$ cat src/rtl/fan_off_timer_ctrl_if.sv
// Button/tick inputs and timer status outputs of the fan off-timer sequencer.
// The master side is the upstream logic (buttons and minute strobe); the slave side is the sequencer.
interface fan_off_timer_ctrl_if;
  logic        mode_btn;
  logic        cancel_btn;
  logic        tick;
  logic [1:0]  mode;
  logic        timer_active;
  logic [15:0] bcd_time;
  logic        fan_off_req;
  logic        alarm;

  modport master (
    output mode_btn, cancel_btn, tick,
    input  mode, timer_active, bcd_time, fan_off_req, alarm
  );

  modport slave (
    input  mode_btn, cancel_btn, tick,
    output mode, timer_active, bcd_time, fan_off_req, alarm
  );
endinterface

$ cat src/rtl/fan_off_timer_ctrl.sv
// Fan off-timer sequencer: cycles preset mode, counts a BCD HH:MM value down on minute
// ticks, pulses a fan shut-off request on expiry and holds a self-clearing alarm.
module fan_off_timer_ctrl #(
  parameter int unsigned PRESET1     = 1,
  parameter int unsigned PRESET2     = 3,
  parameter int unsigned PRESET3     = 5,
  parameter int unsigned ALARM_TICKS = 10
) (
  input  logic                        clk,
  input  logic                        reset_p,
  fan_off_timer_ctrl_if.slave         bus_io
);

  localparam logic [2:0] S_IDLE   = 3'd0;
  localparam logic [2:0] S_LOAD   = 3'd1;
  localparam logic [2:0] S_RUN    = 3'd2;
  localparam logic [2:0] S_EXPIRE = 3'd3;
  localparam logic [2:0] S_ALARM  = 3'd4;

  localparam logic [7:0] ALARM_LAST = 8'(ALARM_TICKS - 1);

  logic [2:0]  state_q, state_d;
  logic [1:0]  mode_q, mode_d;
  logic [15:0] bcd_q, bcd_d;
  logic [7:0]  alarm_cnt_q, alarm_cnt_d;
  logic        active_q, active_d;
  logic        fan_off_q, fan_off_d;
  logic        alarm_q, alarm_d;
  logic [3:0]  preset_sel;

  // One-minute decrement with per-digit borrow; m10 wraps to 5, the other digits to 9.
  function automatic logic [15:0] dec_minute(input logic [15:0] t);
    logic [3:0] h10, h1, m10, m1;
    h10 = t[15:12];
    h1  = t[11:8];
    m10 = t[7:4];
    m1  = t[3:0];
    if (m1 != 4'd0) begin
      m1 = m1 - 4'd1;
    end else begin
      m1 = 4'd9;
      if (m10 != 4'd0) begin
        m10 = m10 - 4'd1;
      end else begin
        m10 = 4'd5;
        if (h1 != 4'd0) begin
          h1 = h1 - 4'd1;
        end else begin
          h1  = 4'd9;
          h10 = h10 - 4'd1;
        end
      end
    end
    return {h10, h1, m10, m1};
  endfunction

  always_comb begin
    case (mode_q)
      2'd1:    preset_sel = 4'(PRESET1);
      2'd2:    preset_sel = 4'(PRESET2);
      2'd3:    preset_sel = 4'(PRESET3);
      default: preset_sel = 4'd0;
    endcase
  end

  always_comb begin
    // NOTE: every signal written here gets a default first so no path can infer a latch.
    state_d     = state_q;
    mode_d      = mode_q;
    bcd_d       = bcd_q;
    alarm_cnt_d = alarm_cnt_q;
    alarm_d     = alarm_q;
    fan_off_d   = 1'b0;

    case (state_q)
      S_IDLE: begin
        bcd_d   = 16'h0000;
        alarm_d = 1'b0;
        if (bus_io.mode_btn) begin
          mode_d  = 2'd1;
          state_d = S_LOAD;
        end
      end

      S_LOAD: begin
        bcd_d   = {4'd0, preset_sel, 8'h00};
        state_d = S_RUN;
      end

      S_RUN: begin
        if (bus_io.cancel_btn) begin
          mode_d  = 2'd0;
          bcd_d   = 16'h0000;
          state_d = S_IDLE;
        end else if (bus_io.mode_btn) begin
          if (mode_q == 2'd3) begin
            mode_d  = 2'd0;
            bcd_d   = 16'h0000;
            state_d = S_IDLE;
          end else begin
            mode_d  = mode_q + 2'd1;
            state_d = S_LOAD;
          end
        end else if (bus_io.tick && (bcd_q != 16'h0000)) begin
          bcd_d = dec_minute(bcd_q);
          if (bcd_q == 16'h0001) begin
            mode_d    = 2'd0;
            fan_off_d = 1'b1;
            state_d   = S_EXPIRE;
          end
        end
      end

      S_EXPIRE: begin
        bcd_d   = 16'h0000;
        alarm_d = 1'b1;
        state_d = S_ALARM;
      end

      S_ALARM: begin
        if (bus_io.mode_btn || bus_io.cancel_btn) begin
          alarm_d     = 1'b0;
          alarm_cnt_d = 8'd0;
          state_d     = S_IDLE;
        end else if (bus_io.tick) begin
          if (alarm_cnt_q == ALARM_LAST) begin
            alarm_d     = 1'b0;
            alarm_cnt_d = 8'd0;
            state_d     = S_IDLE;
          end else begin
            alarm_cnt_d = alarm_cnt_q + 8'd1;
          end
        end
      end

      default: begin
        mode_d      = 2'd0;
        bcd_d       = 16'h0000;
        alarm_d     = 1'b0;
        alarm_cnt_d = 8'd0;
        state_d     = S_IDLE;
      end
    endcase

    active_d = (state_d == S_LOAD) || (state_d == S_RUN);
  end

  // NOTE: state registers use non-blocking assignments so every flop samples pre-edge values.
  always_ff @(posedge clk or posedge reset_p) begin
    if (reset_p) begin
      state_q     <= S_IDLE;
      mode_q      <= 2'd0;
      bcd_q       <= 16'h0000;
      alarm_cnt_q <= 8'd0;
      active_q    <= 1'b0;
      fan_off_q   <= 1'b0;
      alarm_q     <= 1'b0;
    end else begin
      state_q     <= state_d;
      mode_q      <= mode_d;
      bcd_q       <= bcd_d;
      alarm_cnt_q <= alarm_cnt_d;
      active_q    <= active_d;
      fan_off_q   <= fan_off_d;
      alarm_q     <= alarm_d;
    end
  end

  assign bus_io.mode         = mode_q;
  assign bus_io.timer_active = active_q;
  assign bus_io.bcd_time     = bcd_q;
  assign bus_io.fan_off_req  = fan_off_q;
  assign bus_io.alarm        = alarm_q;

endmodule

$ cat src/flat_wrapper.sv
// flat-port wrapper written by rule: the top's interface ports become plain ports
module fan_off_timer_ctrl_flat 
#(
  parameter int unsigned PRESET1     = 1,
  parameter int unsigned PRESET2     = 3,
  parameter int unsigned PRESET3     = 5,
  parameter int unsigned ALARM_TICKS = 10
)
  (clk, reset_p, bus_io_mode_btn, bus_io_cancel_btn, bus_io_tick, bus_io_mode, bus_io_timer_active, bus_io_bcd_time, bus_io_fan_off_req, bus_io_alarm);
  fan_off_timer_ctrl_if bus_io_i ();
  input  logic clk;
  input  logic reset_p;
  input wire logic [$bits(bus_io_i.mode_btn)-1:0] bus_io_mode_btn;
  input wire logic [$bits(bus_io_i.cancel_btn)-1:0] bus_io_cancel_btn;
  input wire logic [$bits(bus_io_i.tick)-1:0] bus_io_tick;
  output wire logic [$bits(bus_io_i.mode)-1:0] bus_io_mode;
  output wire logic [$bits(bus_io_i.timer_active)-1:0] bus_io_timer_active;
  output wire logic [$bits(bus_io_i.bcd_time)-1:0] bus_io_bcd_time;
  output wire logic [$bits(bus_io_i.fan_off_req)-1:0] bus_io_fan_off_req;
  output wire logic [$bits(bus_io_i.alarm)-1:0] bus_io_alarm;
  assign bus_io_i.mode_btn = bus_io_mode_btn;
  assign bus_io_i.cancel_btn = bus_io_cancel_btn;
  assign bus_io_i.tick = bus_io_tick;
  assign bus_io_mode = bus_io_i.mode;
  assign bus_io_timer_active = bus_io_i.timer_active;
  assign bus_io_bcd_time = bus_io_i.bcd_time;
  assign bus_io_fan_off_req = bus_io_i.fan_off_req;
  assign bus_io_alarm = bus_io_i.alarm;
  fan_off_timer_ctrl #(.PRESET1(PRESET1), .PRESET2(PRESET2), .PRESET3(PRESET3), .ALARM_TICKS(ALARM_TICKS)) u_core (.clk(clk), .reset_p(reset_p), .bus_io(bus_io_i));
endmodule
$ cat config.mk
export PLATFORM = asap7
export DESIGN_NAME = fan_off_timer_ctrl_flat
export DESIGN_NICKNAME = d
export VERILOG_FILES = /design/src/rtl/fan_off_timer_ctrl_if.sv /design/src/rtl/fan_off_timer_ctrl.sv /design/src/flat_wrapper.sv
export SDC_FILE = /design/constraint.sdc
export NUM_CORES = 1
export LEC_CHECK = 0
export ABC_CLOCK_PERIOD_IN_PS = 420
export BUFFER_PORTS_ARGS = -buffer_cell BUFx3_ASAP7_75t_R
export CORE_MARGIN = 1.5
export CORE_UTILIZATION = 50
export CORNER = WC
export DETAILED_ROUTE_END_ITERATION = 16
export PLACE_DENSITY_LB_ADDON = 0.08
export SLEW_MARGIN = 0
export SYNTH_ARGS = -nofsm -noshare
export SYNTH_HDL_FRONTEND = slang
export SYNTH_SLANG_ARGS = --single-unit
$ cat constraint.sdc
# times in ps, capacitances in fF
create_clock -name clk -period 420 [get_ports clk]
set_input_delay 42 -clock clk [delete_from_list [all_inputs] [get_ports clk]]
set_output_delay 42 -clock clk [all_outputs]
set_load 5 [all_outputs]
Word-level counts from Yosys, hierarchy flattened
Index checks and enable logic that the tools add are counted.
{"block": "totals", "reg_bits": 32, "input_bits": 5, "output_inout_bits": 21, "word_cells": 103}
{"block": "op_classes", "add_sub_neg": 6, "n_eq_ne": 20, "mux": 45, "bitwise_logic": 4, "reduce_logical": 18}
{"cell": "$mux 16", "count": 4}
{"cell": "$pmux 16 s3", "count": 1}
{"cell": "$mux 4", "count": 9}
{"cell": "$mux 3", "count": 8}
{"cell": "$mux 8", "count": 3}
{"cell": "$eq 16x1->1 const B", "count": 1}
{"cell": "$pmux 8 s2", "count": 1}
{"cell": "$reduce_bool 16->1", "count": 1}
{"cell": "$sub 4x1->4 const B", "count": 4}
{"cell": "$pmux 3 s5", "count": 1}
{"cell": "$mux 2", "count": 6}
{"cell": "$ne 4x3->1 const B", "count": 3}
{"cell": "$ne 4x4->1 const B", "count": 3}
{"cell": "$reduce_bool 4->1", "count": 3}
{"cell": "$eq 3x2->1 const B", "count": 3}
{"cell": "$mux 1", "count": 9}
{"cell": "$pmux 3 s3", "count": 1}
{"cell": "$add 8x1->8 const B", "count": 1}
{"cell": "$eq 8x4->1 const B", "count": 1}
{"cell": "$reduce_and 4->1", "count": 2}
{"cell": "$eq 3x1->1 const B", "count": 2}
{"cell": "$pmux 2 s3", "count": 1}
{"cell": "$reduce_and 3->1", "count": 2}
{"cell": "$reduce_and 6->1", "count": 1}
{"cell": "other kinds (17)", "count": 22}

Depth between registers and ports, before layout
Gate-level depths: netlist (run 1).
{"block": "logic_depth", "ltp_word": 8, "mapped_depth": 9, "ltp_nobuf": 5}

Worst setup path before layout (run 1)
Ideal clock, no wire load.
{"block": "synth_path", "kind": "register -> register", "from": "reg u_core.state_q[1]", "to": "reg u_core.bcd_q[13], in the netlist u_core.bus_io.bcd_time[13]", "setup_time_ps": 41.4, "arrival_time_ps": 409.5, "required_time_ps": 378.6, "path_slack_ps": -30.9, "path_stages_with_launch": 9, "n_path_buf": 3, "period_less_slack_ps": 450.9, "cell_sequence": "DFFASRHQNx1 -> BUFx4f -> NAND2x1 -> NOR2x1 -> AO221x1 -> BUFx3 -> BUFx6f -> OR5x1 -> AOI22x1"}
{"block": "synth_between", "elab_chain_cells": 3, "word_cells_on_any_way": 11, "cone_classes": "8 x eq/ne; 1 x mux; 1 x bitwise; 1 x reduce/logical"}
{"element": "start, declared", "line_no": "fan_off_timer_ctrl.sv:22", "text": "logic [2:0] state_q, state_d;"}
{"element": "start signal, assigned", "line_no": "fan_off_timer_ctrl.sv:159", "text": "state_q <= state_d;"}
{"element": "$eq 3x2->1 or $eq 3x3->1 (tied branches)", "line_no": "fan_off_timer_ctrl.sv:75", "text": "case (state_q)"}
{"element": "$ne 4x3->1 (no line), or another cell as far along"}
{"element": "$reduce_and 6->1 (no line)"}
{"element": "end signal, assigned", "line_no": "fan_off_timer_ctrl.sv:153", "text": "bcd_q <= 16'h0000;"}
{"element": "end signal, assigned", "line_no": "fan_off_timer_ctrl.sv:161", "text": "bcd_q <= bcd_d;"}
{"element": "end, declared", "line_no": "fan_off_timer_ctrl.sv:24", "text": "logic [15:0] bcd_q, bcd_d;"}
Several ways; a longest one is shown, not always the timed one.
A chain may end at the register's enable or synchronous reset.

Worst setup path after layout (run 1)
{"block": "layout_path", "from": "reg u_core.state_q[1]", "to": "reg u_core.bcd_q[4], in the netlist u_core.bus_io.bcd_time[4]"}
{"block": "layout_between", "elab_chain_cells": 3, "word_cells_on_any_way": 9, "cone_classes": "6 x eq/ne; 1 x mux; 1 x bitwise; 1 x reduce/logical"}
{"element": "$eq 3x2->1 or $eq 3x3->1 (tied branches)", "line_no": "fan_off_timer_ctrl.sv:75"}
{"element": "$ne 4x3->1 (no line), or another cell as far along"}
{"element": "$reduce_and 4->1 (no line)"}
Several ways; a longest one is shown, not always the timed one.

==> flow_results.org, run 1 <==
** Outcome
- Result of the run :: finished with violations
- Violated checks :: setup timing

** Logic synthesis
- Number of standard cells after synthesis :: 214
- Netlist Area Pre-Place :: 29.25 um2
- DFFASRHQNx1 is the most common cell in the netlist.
- Of all cell types, the one taking the most synthesized area is DFFASRHQNx1.
- Flop and latch count out of synthesis :: 32
- Sorting the synthesized cells by how often they occur yields 32 x DFFASRHQNx1, 30 x INVx1, 17 x OR3x1.
- In this run, distinct cell masters in the synthesized netlist total 37.
- Fraction of synthesis flops using an asynchronous set or reset pin :: 1.000
- For this run, the register share of the synthesized area comes to 0.4148.
- Dominant cells by area after synthesis :: DFFASRHQNx1 41%, OR3x1 5.1%, INVx1 4.5%
- Mean area per synthesized cell :: 0.1367 um2
- For this run, the number of Yosys warnings is 1.
- Fraction of synthesized cell area taken by the top area cell type :: 0.4148
- In the synthesized netlist the dominant register cell turns out to be DFFASRHQNx1.

** Clock tree
- Counting along the longest clock path gives a buffer depth of 2.
- H-tree Lvls :: 2
- Buffers inserted to repair hold after CTS numbered 0.
- Worst-Skew Late Latency :: 77 ps
- Root buffer selected by CTS :: BUFx2
- Clock buffers created by TritonCTS :: 5
- CTS saw 32 sinks.
- After clock tree synthesis, the clock-pin slew on the worst setup and hold paths is between 50 and 60 ps.
- Clock tree from TritonCTS :: done

** Place
- Final estimated routing congestion in global placement :: roughly 0.52
- The HPWL after detailed placement is 451.2 um.
- IO Port Bufs :: 25
- Counting tap cells, the placed design contains a total of 344 instances.

** Worst setup path
- Origin of the worst setup path :: u_core.state_q[1]
- Data on the critical path is required at its endpoint by 468 ps.
- For this design, the slowest cell found on the critical path is DFFASRHQNx1.
- By startpoint and endpoint, the worst setup path is classified as flop to flop.
- The worst setup path is launched from a flop.
- In this run the critical register-to-register path is launched from u_core.state_q[1].
- Worst path max stage delay :: between 100 and 150 ps
- Maximum fanout encountered on the critical timing path :: 6
- Crit path cell chain :: BUFx2 -> OR5x1 -> BUFx3 -> NOR2x1 -> OR3x1 -> AO22x1
- Kind of capture point of the worst setup path :: flop
- At the worst endpoint, the arrival time is 479 ps.
- On the critical path the largest part of the delay comes from simple AND/OR/NAND/NOR gates.
- The number of buffers and inverters on the critical path is 2.

** GRT
- Global-route M4 utilization :: 0.02509
- The total overflow left after global routing is 0.
- The first global-routing pass estimated 990 um of wire.
- The global routing stage identified its most utilized layer as M2.
- Entering global routing, the biggest net connects 33 pins.
- Number of global-route vias before repair :: 2,213
- Global routing usage on M3 :: 0.1409
- In the global route stage, M2 resource usage came out at 0.1418.
- For this run, the total global-route usage over all layers was measured as 0.06684.

** Layout
- Share of layout cells above drive strength 1 :: 0.3836
- In the final layout, the multi-input gates occupy ~14 um2.
- Post-route insts no fill :: around 360
- The number of antenna diodes in the final layout is 0.
- Final net count :: between 300 and 400
- Register area :: ~12 um2
- The area growth from synthesis to layout is 27.42%.
- The filler cells instantiated in the layout total roughly 310.

** Timing
- The smallest clock period supported by the final layout is computed as around 430 ps.
- Slew Limit Fails :: 0
- Hold timing on the final database bottoms out at a slack of 8.665 ps.
- Setup WS post-layout :: -11.16 ps
- The number of hold violations in the final report came to 0.
- Actual transition at the worst max-transition pin :: between 200 and 250 ps
- Headroom to the max-slew limit came out at 0.3406.
- Setup violations remaining at the end of the flow were counted as 9.
- Final clock period utilization by the worst path :: 1.027
- Setup repair after global routing could not meet its margin everywhere.
- For this run, the top clock speed supported by timing is about 2.3 GHz.
- Between clock sinks in the finished design, the worst skew comes to approximately 9 ps.

** Power
- For this design the static power due to leakage is 0.4593 uW.
- IR analysis of the VDD net gives a maximum drop of 2.154 mV.
- In this run the power density over the cells is 8177 nW/um2.

** Die
- The die covers 113.4 um2.
- The initial utilization of the core area, before any placement, comes to 0.5269.
- Die outline height :: 10.65 um
- After floorplanning, the core was sized to cover 55.51 um2.
- Count of boundary I/O pins :: 26
- Row generation in the floorplan step produced 27 rows.
- Measured along the x axis, the die boundary spans ~11 um.

** Route
- Detailed-router iteration count before antenna repair :: 3
- After detailed routing, the average wire length per cell comes to 1.638 um.
- First DRT Iteration DRCs :: 39
- The detailed router placed around 2,300 vias in this run.
- Using the TritonRoute via totals, the vias-per-cell ratio works out to 6.437.
- The routed design has 588 um of wire.
- The count of nets left with antenna violations once routing finished came out at 0.
- DR DRC count :: 0

** Hold path
- Class of the worst hold path :: primary input to async pin

** Job
- Across the run, the number of max-cap violations was 0.
area by class of cell:
cell class                      instances  share of cell area
Timing Repair Buffer                   70              0.1549
Tap cell                               54             0.04225
Multi-Input combinational cell        133              0.3850
Clock inverter                          1            0.001956
Inverter                               30             0.03560
Clock buffer                            7             0.01721
Tie cell                               32             0.03756
Sequential cell                        32              0.3255
path summary, 6_finish.rpt:
check / cells past startpoint / to / slack, ps
hold reg to reg: 1 / u_core.bus_io.alarm / 87
setup / recovery: 6 / u_core.bus_io.bcd_time[4] / -11
max in group asynchronous: 2 / u_core.bus_io.bcd_time[14] / 361
min in group clk: 3 / u_core.alarm_cnt_q[0] / 11
setup reg to reg: 6 / u_core.bus_io.bcd_time[4] / -11
hold / removal: 2 / u_core.bus_io.bcd_time[10] / 9
cell families after synthesis:
group,Yosys count,synth area share
AO/OA/AOI/OAI,46,0.1859
adder cells (fa/ha/maj),1,0.004487
other,1,0.001496
XOR/XNOR,2,0.01097
flip-flops,32,0.4148
buffers and inverters,48,0.09870
AND/OR/NAND/NOR,84,0.2836
sequential cells by signal, indices dropped and copies added (netlist names):
register and flops:
u_core.bus_io.bcd_time 16, u_core.bus_io.mode 2, u_core.state_q 3, u_core.alarm_cnt_q 8
u_core.bus_io.timer_active 1, u_core.bus_io.fan_off_req 1, u_core.bus_io.alarm 1
what timing repair did:
item,CTS,global route
pin swaps,3,4
resized for setup,2,2
setup buffers,4,3
endpoints found under the setup margin,15,16
power breakdown:
part	total (uW)	leakage [uW]	internal (uW)	switching (uW)
Sequential	83.9	0.0614	71.5	12.3
Clock	43.9	0.0110	19.9	24.0
Combinational	177	0.387	87.1	89.5
cell usage in the layout (no fill, tap or decap), drive strengths merged, types with 6 or more instances in the layout:
cell type | synthesis | final
INV | 30 | 31
AO32 | 8 | 8
BUF | 18 | 77
NOR2 | 12 | 12
NAND2 | 12 | 12
OAI21 | 7 | 7
AND3 | 13 | 13
DFFASRHQN | 32 | 32
AND2 | 9 | 9
OR3 | 17 | 17
AO21 | 7 | 7
OA21 | 6 | 6
TIEHI | 1 | 32
metrics by stage:
stage,cell area (um2),setup TNS (ps),power (uW),setup slack (ps),utilization
2_1_floorplan,30.78,-116.7,219.5,-21.99,-
3_3_place_gp,35.82,-53.00,254.1,-8.140,0.6454
3_5_place_dp,35.82,-97.02,255.1,-12.86,0.6454
4_1_cts,36.89,-4.278,303.6,-2.946,0.6646
5_1_grt,37.27,-238.0,317.2,-24.71,0.6714
6_report,37.27,-69.01,304.7,-11.16,0.6714
routing by layer:
metal	up-vias	wire (um)
M1	894	-
M2	1278	224
M3	120	298
M4	19	52
M5	0	12
M6	0	0
M7	-	0
Power figures use the tool's default switching activity.
==> inputs of run 2 (changes only) <==
Settings changed: BUFFER_PORTS_ARGS -buffer_cell BUFx3_ASAP7_75t_R to -buffer_cell BUFx2_ASAP7_75t_R.
==> flow_results.org, run 2 (synthesis results as in run 1) <==
** Outcome
- Result of the run :: completed

** GRT
- The number of global-route vias before repair is 2,057 (-7.0%).
- GRT M2 Usage :: 0.1418 (about the same)
- All-Layer GR Usage :: 0.06446 (-0.002372)
- The wire length of the first global-routing pass is 947 um (-4.3%).
- Remaining Overflow, GRT :: 0 (unchanged)
- Global routing usage on M3 :: 0.1304 (-0.01046)
- Busiest grt layer :: M2
- Global-route M4 utilization :: 0.02437 (-0.0007168)
- The largest net degree at the start of global routing was 33 (unchanged).

** Clock tree
- Clock tree from TritonCTS :: done
- The hold-fix buffer count after cts came to 0 (unchanged).
- Number of buffers on the longest clock path :: 2 (unchanged)
- The H-tree depth reported by CTS was 2 (unchanged).
- The clock latency at the later pin of the worst-skew pair came to 78 ps (about the same).
- Number of clock sinks :: 32 (unchanged)
- Root buffer selected by CTS :: BUFx2
- Clock buffers created by TritonCTS :: 5 (unchanged)
- The clock slew seen by the registers of the worst setup and hold paths came to 51 ps (about the same).

** Timing
- The setup-violating endpoint count in the final report is 0 (-9).
- The pin slew with the least headroom to its limit is 217.1 ps (+6.143 ps).
- Setup WS post-layout :: 2.576 ps (+13.74 ps)
- Fmax :: 2.396 GHz (+3.3%)
- The headroom to the max-slew limit came to 0.3214 (-0.01920).
- Final clock period utilization by the worst path :: 0.9939 (-0.03270)
- The final-report max-slew violation count is 0 (unchanged).
- The final setup TNS came to 0 ps (+69.01 ps).
- Final number of hold-violating endpoints :: 0 (unchanged)
- The maximum clock skew at final layout is 9.434 ps (+0.4447 ps).
- Post-route minimum period :: 417.4 ps (-13.74 ps)
- RSZ-0062 raised after global routing :: true

** Place
- Area post-placement :: 35.53 um2 (-0.81%)
- Minimum setup slack after placement :: 1.289 ps (+14.15 ps)
- Final estimated routing congestion in global placement :: 0.5315 (+1.5%)
- Placed cells :: 344 (unchanged)
- IO Port Bufs :: 25 (unchanged)
- HPWL after DPL :: 443.4 um (-1.7%)

** Layout
- The utilization after layout is 0.6761 (+0.004728).
- The layout filler cell count came to 323 (+3.2%).
- The multi-input combinational cell area came to 14.84 um2 (+3.5%).
- The cell area after layout was 37.53 um2 (+0.70%).
- The count of inserted antenna diode cells came to 0 (unchanged).
- Register area :: 12.13 um2 (unchanged)
- P&R area growth vs syn :: 28.32%
- The library cells used most frequently in the layout, excluding fill and tap cells, are 66 x BUFx2, 32 x DFFASRHQNx1, 32 x TIEHIx1, 29 x INVx1, 17 x OR3x1.
- Largest register FFs :: 16 (unchanged)
- The final layout net count came to 310 (+0.32%).
- The number of standard cells in the layout, taps in and fillers out was 360 (+0.28%).
- Share of layout cells above drive strength 1 :: 0.3954 (+0.01182)
- Commonest non-fill, non-tap cell in the layout :: BUFx2

** Hold path
- Class of the worst hold path :: primary input to async pin

** Route
- Detailed-router iteration count before antenna repair :: 3 (unchanged)
- DR DRC count :: 0 (unchanged)
- The average wire per cell in the routed design came to 1.642 um (+0.23%).
- M3 Routed Length :: 292 um (-2.0%)
- Via-per-instance ratio :: 6.386 (-0.80%)
- The detailed-route via count came to 2,299 (-0.52%).
- The total length of routed M4 wires came to 61 um (+17%).
- The final antenna-violating net count came to 0 (unchanged).
- Total routed wire length on the M2 layer :: 223 um (-0.45%)
- The first-iteration detailed-routing DRC count was 47 (+21%).
- The total length of routed wires was 591 um (+0.51%).

** Worst setup path
- Arrival time of the worst setup path :: 464 ps (-15 ps)
- WP data required :: 466 ps (-2 ps)
- Kind of capture point of the worst setup path :: flop
- Setup crit start kind :: flop
- The critical path is of the flop to flop type.
- The maximum fanout encountered on the critical timing path came to 7 (+1).
- Count of cells along the worst register-to-register path :: 6 (unchanged)

** Die
- The top-level port count came to 26 (unchanged).
- Die Footprint :: 113.4 um2 (unchanged)
- Horizontal die dimension :: 10.65 um (unchanged)
- Die outline height :: 10.65 um (unchanged)
- The number of core rows is 27 (unchanged).
- The starting density of the core was 0.5269 (unchanged).
- The placeable core region is 55.51 um2 (unchanged).

** Power
- Pwr Density :: 8136 nW/um2 (-0.51%)
- Leakage :: 0.4488 uW (-2.3%)
- The peak supply drop is 1.527 mV (-29%).

** Job
- Number of violations of the max-capacitance limit :: 0 (unchanged)
[run 2: metal layers]
layer	up-vias	part of all wire
M7	-	0
M6	0	0
M5	0	0.024
M4	21	0.10
M3	144	0.49
M2	1235	0.38
M1	899	-
[run 2: worst max-delay path, stage by stage, from the launching register on]
cell	delay, ps
DFFASRHQNx1	126
BUFx3	45
AND5x1	37
AO221x2	66
BUFx3	37
NOR2x2	30
AO32x1	44
[run 2: metrics by stage]
| stage | hold slack (ps) | power [uW] |
|---|---|---|
| finish | 9.357 | 305.3 |
| global placement | 88.02 | 253.0 |
| floorplan | 68.65 | 219.5 |
| detailed placement | 89.52 | 252.9 |
| global route | 11.43 | 316.9 |
| CTS | 10.63 | 297.9 |
[run 2: power by group]
part           internal [uW]  switching (uW)  total, uW  leakage [uW]
Sequential              71.5            12.0       83.6        0.0614
Clock                   19.9            24.3       44.2        0.0110
Combinational           84.9            92.2        178         0.376
Total                    176             129        305         0.449
[run 2: final timing paths]
| path | end | start | slack (ps) |
|---|---|---|---|
| worst max-delay path | u_core.bus_io.bcd_time[11] | u_core.state_q[0] | 3 |
| worst min-delay path | u_core.bus_io.bcd_time[0] | reset_p | 9 |
| worst max register to register | u_core.bus_io.bcd_time[11] | u_core.state_q[0] | 3 |
| worst min register to register | u_core.bus_io.alarm | u_core.bus_io.alarm | 88 |
| max in group asynchronous | u_core.state_q[1] | reset_p | 355 |
| min in group clk | u_core.alarm_cnt_q[0] | bus_io_tick | 15 |
[run 2: final cells by class]
| class | instances | share of cell area |
|---|---|---|
| Sequential cell | 32 | 0.3232 |
| Inverter | 30 | 0.03535 |
| Clock inverter | 1 | 0.001943 |
| Multi-Input combinational cell | 134 | 0.3955 |
| Timing Repair Buffer | 70 | 0.1476 |
| Tie cell | 32 | 0.03730 |
| Tap cell | 54 | 0.04196 |
| Clock buffer | 7 | 0.01709 |
[run 2: what timing repair did]
item | in CTS | in global routing
pin swaps | 1 | 9
endpoints found under the setup margin | 12 | 13
cloned | 0 | 1
setup buffers | 1 | 6
resized for setup | 1 | 9
==> inputs of run 3 (changes only) <==
--- a/config.mk
+++ b/config.mk
@@ -8,10 +8,12 @@
 export ABC_CLOCK_PERIOD_IN_PS = 420
 export BUFFER_PORTS_ARGS = -buffer_cell BUFx2_ASAP7_75t_R
+export CELL_PAD_IN_SITES_DETAIL_PLACEMENT = 0
+export CELL_PAD_IN_SITES_GLOBAL_PLACEMENT = 1
 export CORE_MARGIN = 1.5
-export CORE_UTILIZATION = 50
+export CORE_UTILIZATION = 42
 export CORNER = WC
 export DETAILED_ROUTE_END_ITERATION = 16
 export PLACE_DENSITY_LB_ADDON = 0.08
-export SLEW_MARGIN = 0
+export SLEW_MARGIN = 15
 export SYNTH_ARGS = -nofsm -noshare
 export SYNTH_HDL_FRONTEND = slang
==> constraint.sdc (replaced) <==
# times in ps, capacitances in fF
create_clock -name clk -period 420 [get_ports clk]
set_input_delay 42 -clock clk [delete_from_list [all_inputs] [get_ports clk]]
set_output_delay 42 -clock clk [all_outputs]
set_load 0.5 [all_outputs]
==> flow_results.org, run 3 (synthesis results as in run 1) <==
** Clock tree
- Root buffer selected by CTS :: BUFx2
- Hold buffer count at CTS :: 0 (unchanged)
- Number of clock sinks :: 32 (unchanged)
- Clock tree from TritonCTS :: done
- The maximum number of buffers from clock root to sink is 2 (unchanged).
- The clock slew seen by the registers of the worst setup and hold paths came to 48 ps (-3 ps).
- Clock buffers created by TritonCTS :: 5 (unchanged)
- H-tree Lvls :: 2 (unchanged)
- The clock latency at the later pin of the worst-skew pair came to 76 ps (-2 ps).

** Outcome
- The run finished with clean final reports.

** Layout
- The number of standard cells in the layout, taps in and fillers out came to 361 (+0.28%).
- In the layout the commonest cells are 59 x BUFx2, 32 x DFFASRHQNx1, 32 x TIEHIx1, 29 x INVx1, 17 x OR3x1.
- The number of flip-flops under the largest register name is 16 (unchanged).
- P&R area growth vs syn :: 26.02%
- The utilization after layout is 0.5472 (-0.1289).
- Leaving out fill and tap cells, the most frequent cell in the layout is BUFx2.
- The fraction of layout cells with a size suffix above 1 was 0.3721 (-0.02333).
- The final layout net count was 305 (-1.6%).
- The count of inserted antenna diode cells is 0 (unchanged).

** Die
- Die Footprint :: 128.7 um2 (+13%)
- Count of boundary I/O pins :: 26 (unchanged)
- The starting density of the core was 0.4342 (-0.09273).
- Horizontal die dimension :: 11.34 um (+6.5%)
- Area inside the core boundary :: 67.36 um2 (+21%)
- Core Rows :: 30 (+11%)
- Die outline height :: 11.34 um (+6.5%)

** Worst setup path
- Maximum fanout encountered on the critical timing path :: 5 (-2)
- Arrival time of the worst setup path :: 482 ps (+19 ps)
- The endpoint required time on the critical path was 491 ps (+25 ps).
- Most common cell type on the critical path :: AND5x2
- Worst path max stage delay :: 107 ps (-19 ps)
- Kind of cell adding the most delay to the critical path :: simple AND/OR/NAND/NOR gates
- Setup crit start kind :: flop
- On the critical path, the stage with the largest delay is an instance of DFFASRHQNx1.
- Walking the worst path, the cells encountered are AND4x2 -> AND5x2 -> AND5x2 -> NOR3x1 -> AO32x1.
- Classification of the worst setup path :: flop to flop
- Kind of capture point of the worst setup path :: flop
- The combined buffer and inverter count along the critical path came to 0 (-2).

** Timing
- Actual transition at the worst max-transition pin :: 214.7 ps (-2.430 ps)
- Fmax :: 2.433 GHz (+1.6%)
- Slew Limit Fails :: 0 (unchanged)
- Setup WS post-layout :: 9.057 ps (+6.481 ps)
- The maximum clock skew at final layout came to 7.759 ps (-1.675 ps).
- The minimum clock period after layout was 410.9 ps (-6.481 ps).
- Hold Slack :: 12.55 ps (+3.189 ps)
- The part of the cycle the worst path needs was 0.9784 (-0.01543).
- Setup-violating endpoint count in the final report :: 0 (unchanged)
- RSZ-0062 raised after global routing :: true
- Rel. slew slack :: 0.3290 (+0.007594)
- The number of hold violations in the final report is 0 (unchanged).

** Power
- The peak supply drop is 1.668 mV (+9.2%).
- The leakage dissipation was 0.4319 uW (-3.8%).
- The cell area power density was 7780 nW/um2 (-4.4%).

** Place
- The global placer's final weighted congestion is 0.5584 (+5.1%).
- HPWL after DPL :: 455.5 um (+2.7%)
- The number of input and output port buffers inserted came to 25 (unchanged).
- Minimum setup slack after placement :: 5.976 ps (+4.687 ps)
- The total instance count after detailed placement is 347 (+0.87%).

** GRT
- The aggregate global-route resource usage came to 0.05941 (-0.005053).
- First-pass GRT wire length :: 979 um (+3.4%)
- The number of global-route vias before repair came to 2,058 (+0.049%).
- Busiest grt layer :: M2
- The total congestion overflow was 0 (unchanged).
- Global-route M4 utilization :: 0.02203 (-0.002342)
- Global routing usage on M3 :: 0.1195 (-0.01093)
- The largest net degree at the start of global routing is 33 (unchanged).
- GRT M2 Usage :: 0.1337 (-0.008129)

** Hold path
- Class of the worst hold path :: primary input to async pin

** Route
- The detailed-routing iteration count for the pre-antenna-repair pass is 2 (-1).
- The DRC violation count after routing is 0 (unchanged).
- Number of nets still failing antenna checks after routing :: 0 (unchanged)
- The via-per-instance ratio came to 6.252 (-2.1%).
- Wirelength per Cell :: 1.665 um (+1.4%)
- First DRT Iteration DRCs :: 71 (+51%)
- Total wirelength of the detailed-routed design :: 601 um (+1.7%)
- Total number of vias :: 2,257 (-1.8%)

** Job
- Number of violations of the max-capacitance limit :: 0 (unchanged)
## run 3: where the power goes
| group | internal (uW) | switching [uW] |
|---|---|---|
| combinational | 82.9 | 77.5 |
| clock | 19.3 | 23.6 |
| sequential | 71.6 | 11.5 |
## run 3: metrics by stage
stage / TNS (ps) / instance area, um2 / power [uW]
2_1_floorplan: -114.6 / 30.76 / 206.3
3_3_place_gp: 0 / 35.52 / 240.5
3_5_place_dp: 0 / 35.52 / 239.9
4_1_cts: 0 / 36.22 / 282.7
5_1_grt: -0.8866 / 36.86 / 299.6
6_report: 0 / 36.86 / 286.8
## run 3: final cells by class
class	count	area [um2]
tap	60	1.750
timing repair buffer	65	5.103
inverter	30	1.327
fill	382	30.50
sequential	32	12.13
multi-input combinational	134	14.46
tie	32	1.400
clock buffer	8	0.6853
## run 3: path summary, 6_finish.rpt
path	start	to	slack [ps]	cells past startpoint
max	u_core.bus_io.bcd_time[10]	u_core.bus_io.bcd_time[6]	9	5
min	reset_p	u_core.alarm_cnt_q[4]	13	2
max reg2reg	u_core.bus_io.bcd_time[10]	u_core.bus_io.bcd_time[6]	9	5
min reg2reg	u_core.bus_io.alarm	u_core.bus_io.alarm	90	1
max in group asynchronous	reset_p	u_core.state_q[0]	354	2
min in group clk	bus_io_tick	u_core.alarm_cnt_q[0]	18	3
## run 3: per-layer routing
layer,share of wire,routed length (um),vias to the layer above
M6,0,0,0
M1,-,-,890
M2,0.40,240,1239
M5,0.018,11,0
M3,0.50,300,108
M7,0,0,-
M4,0.080,48,20
## run 3: repair_timing
action	CTS	global route
endpoints found under the setup margin	1	16
pin swaps	0	5
setup buffers	0	5
resized for setup	1	3
cloned	0	1
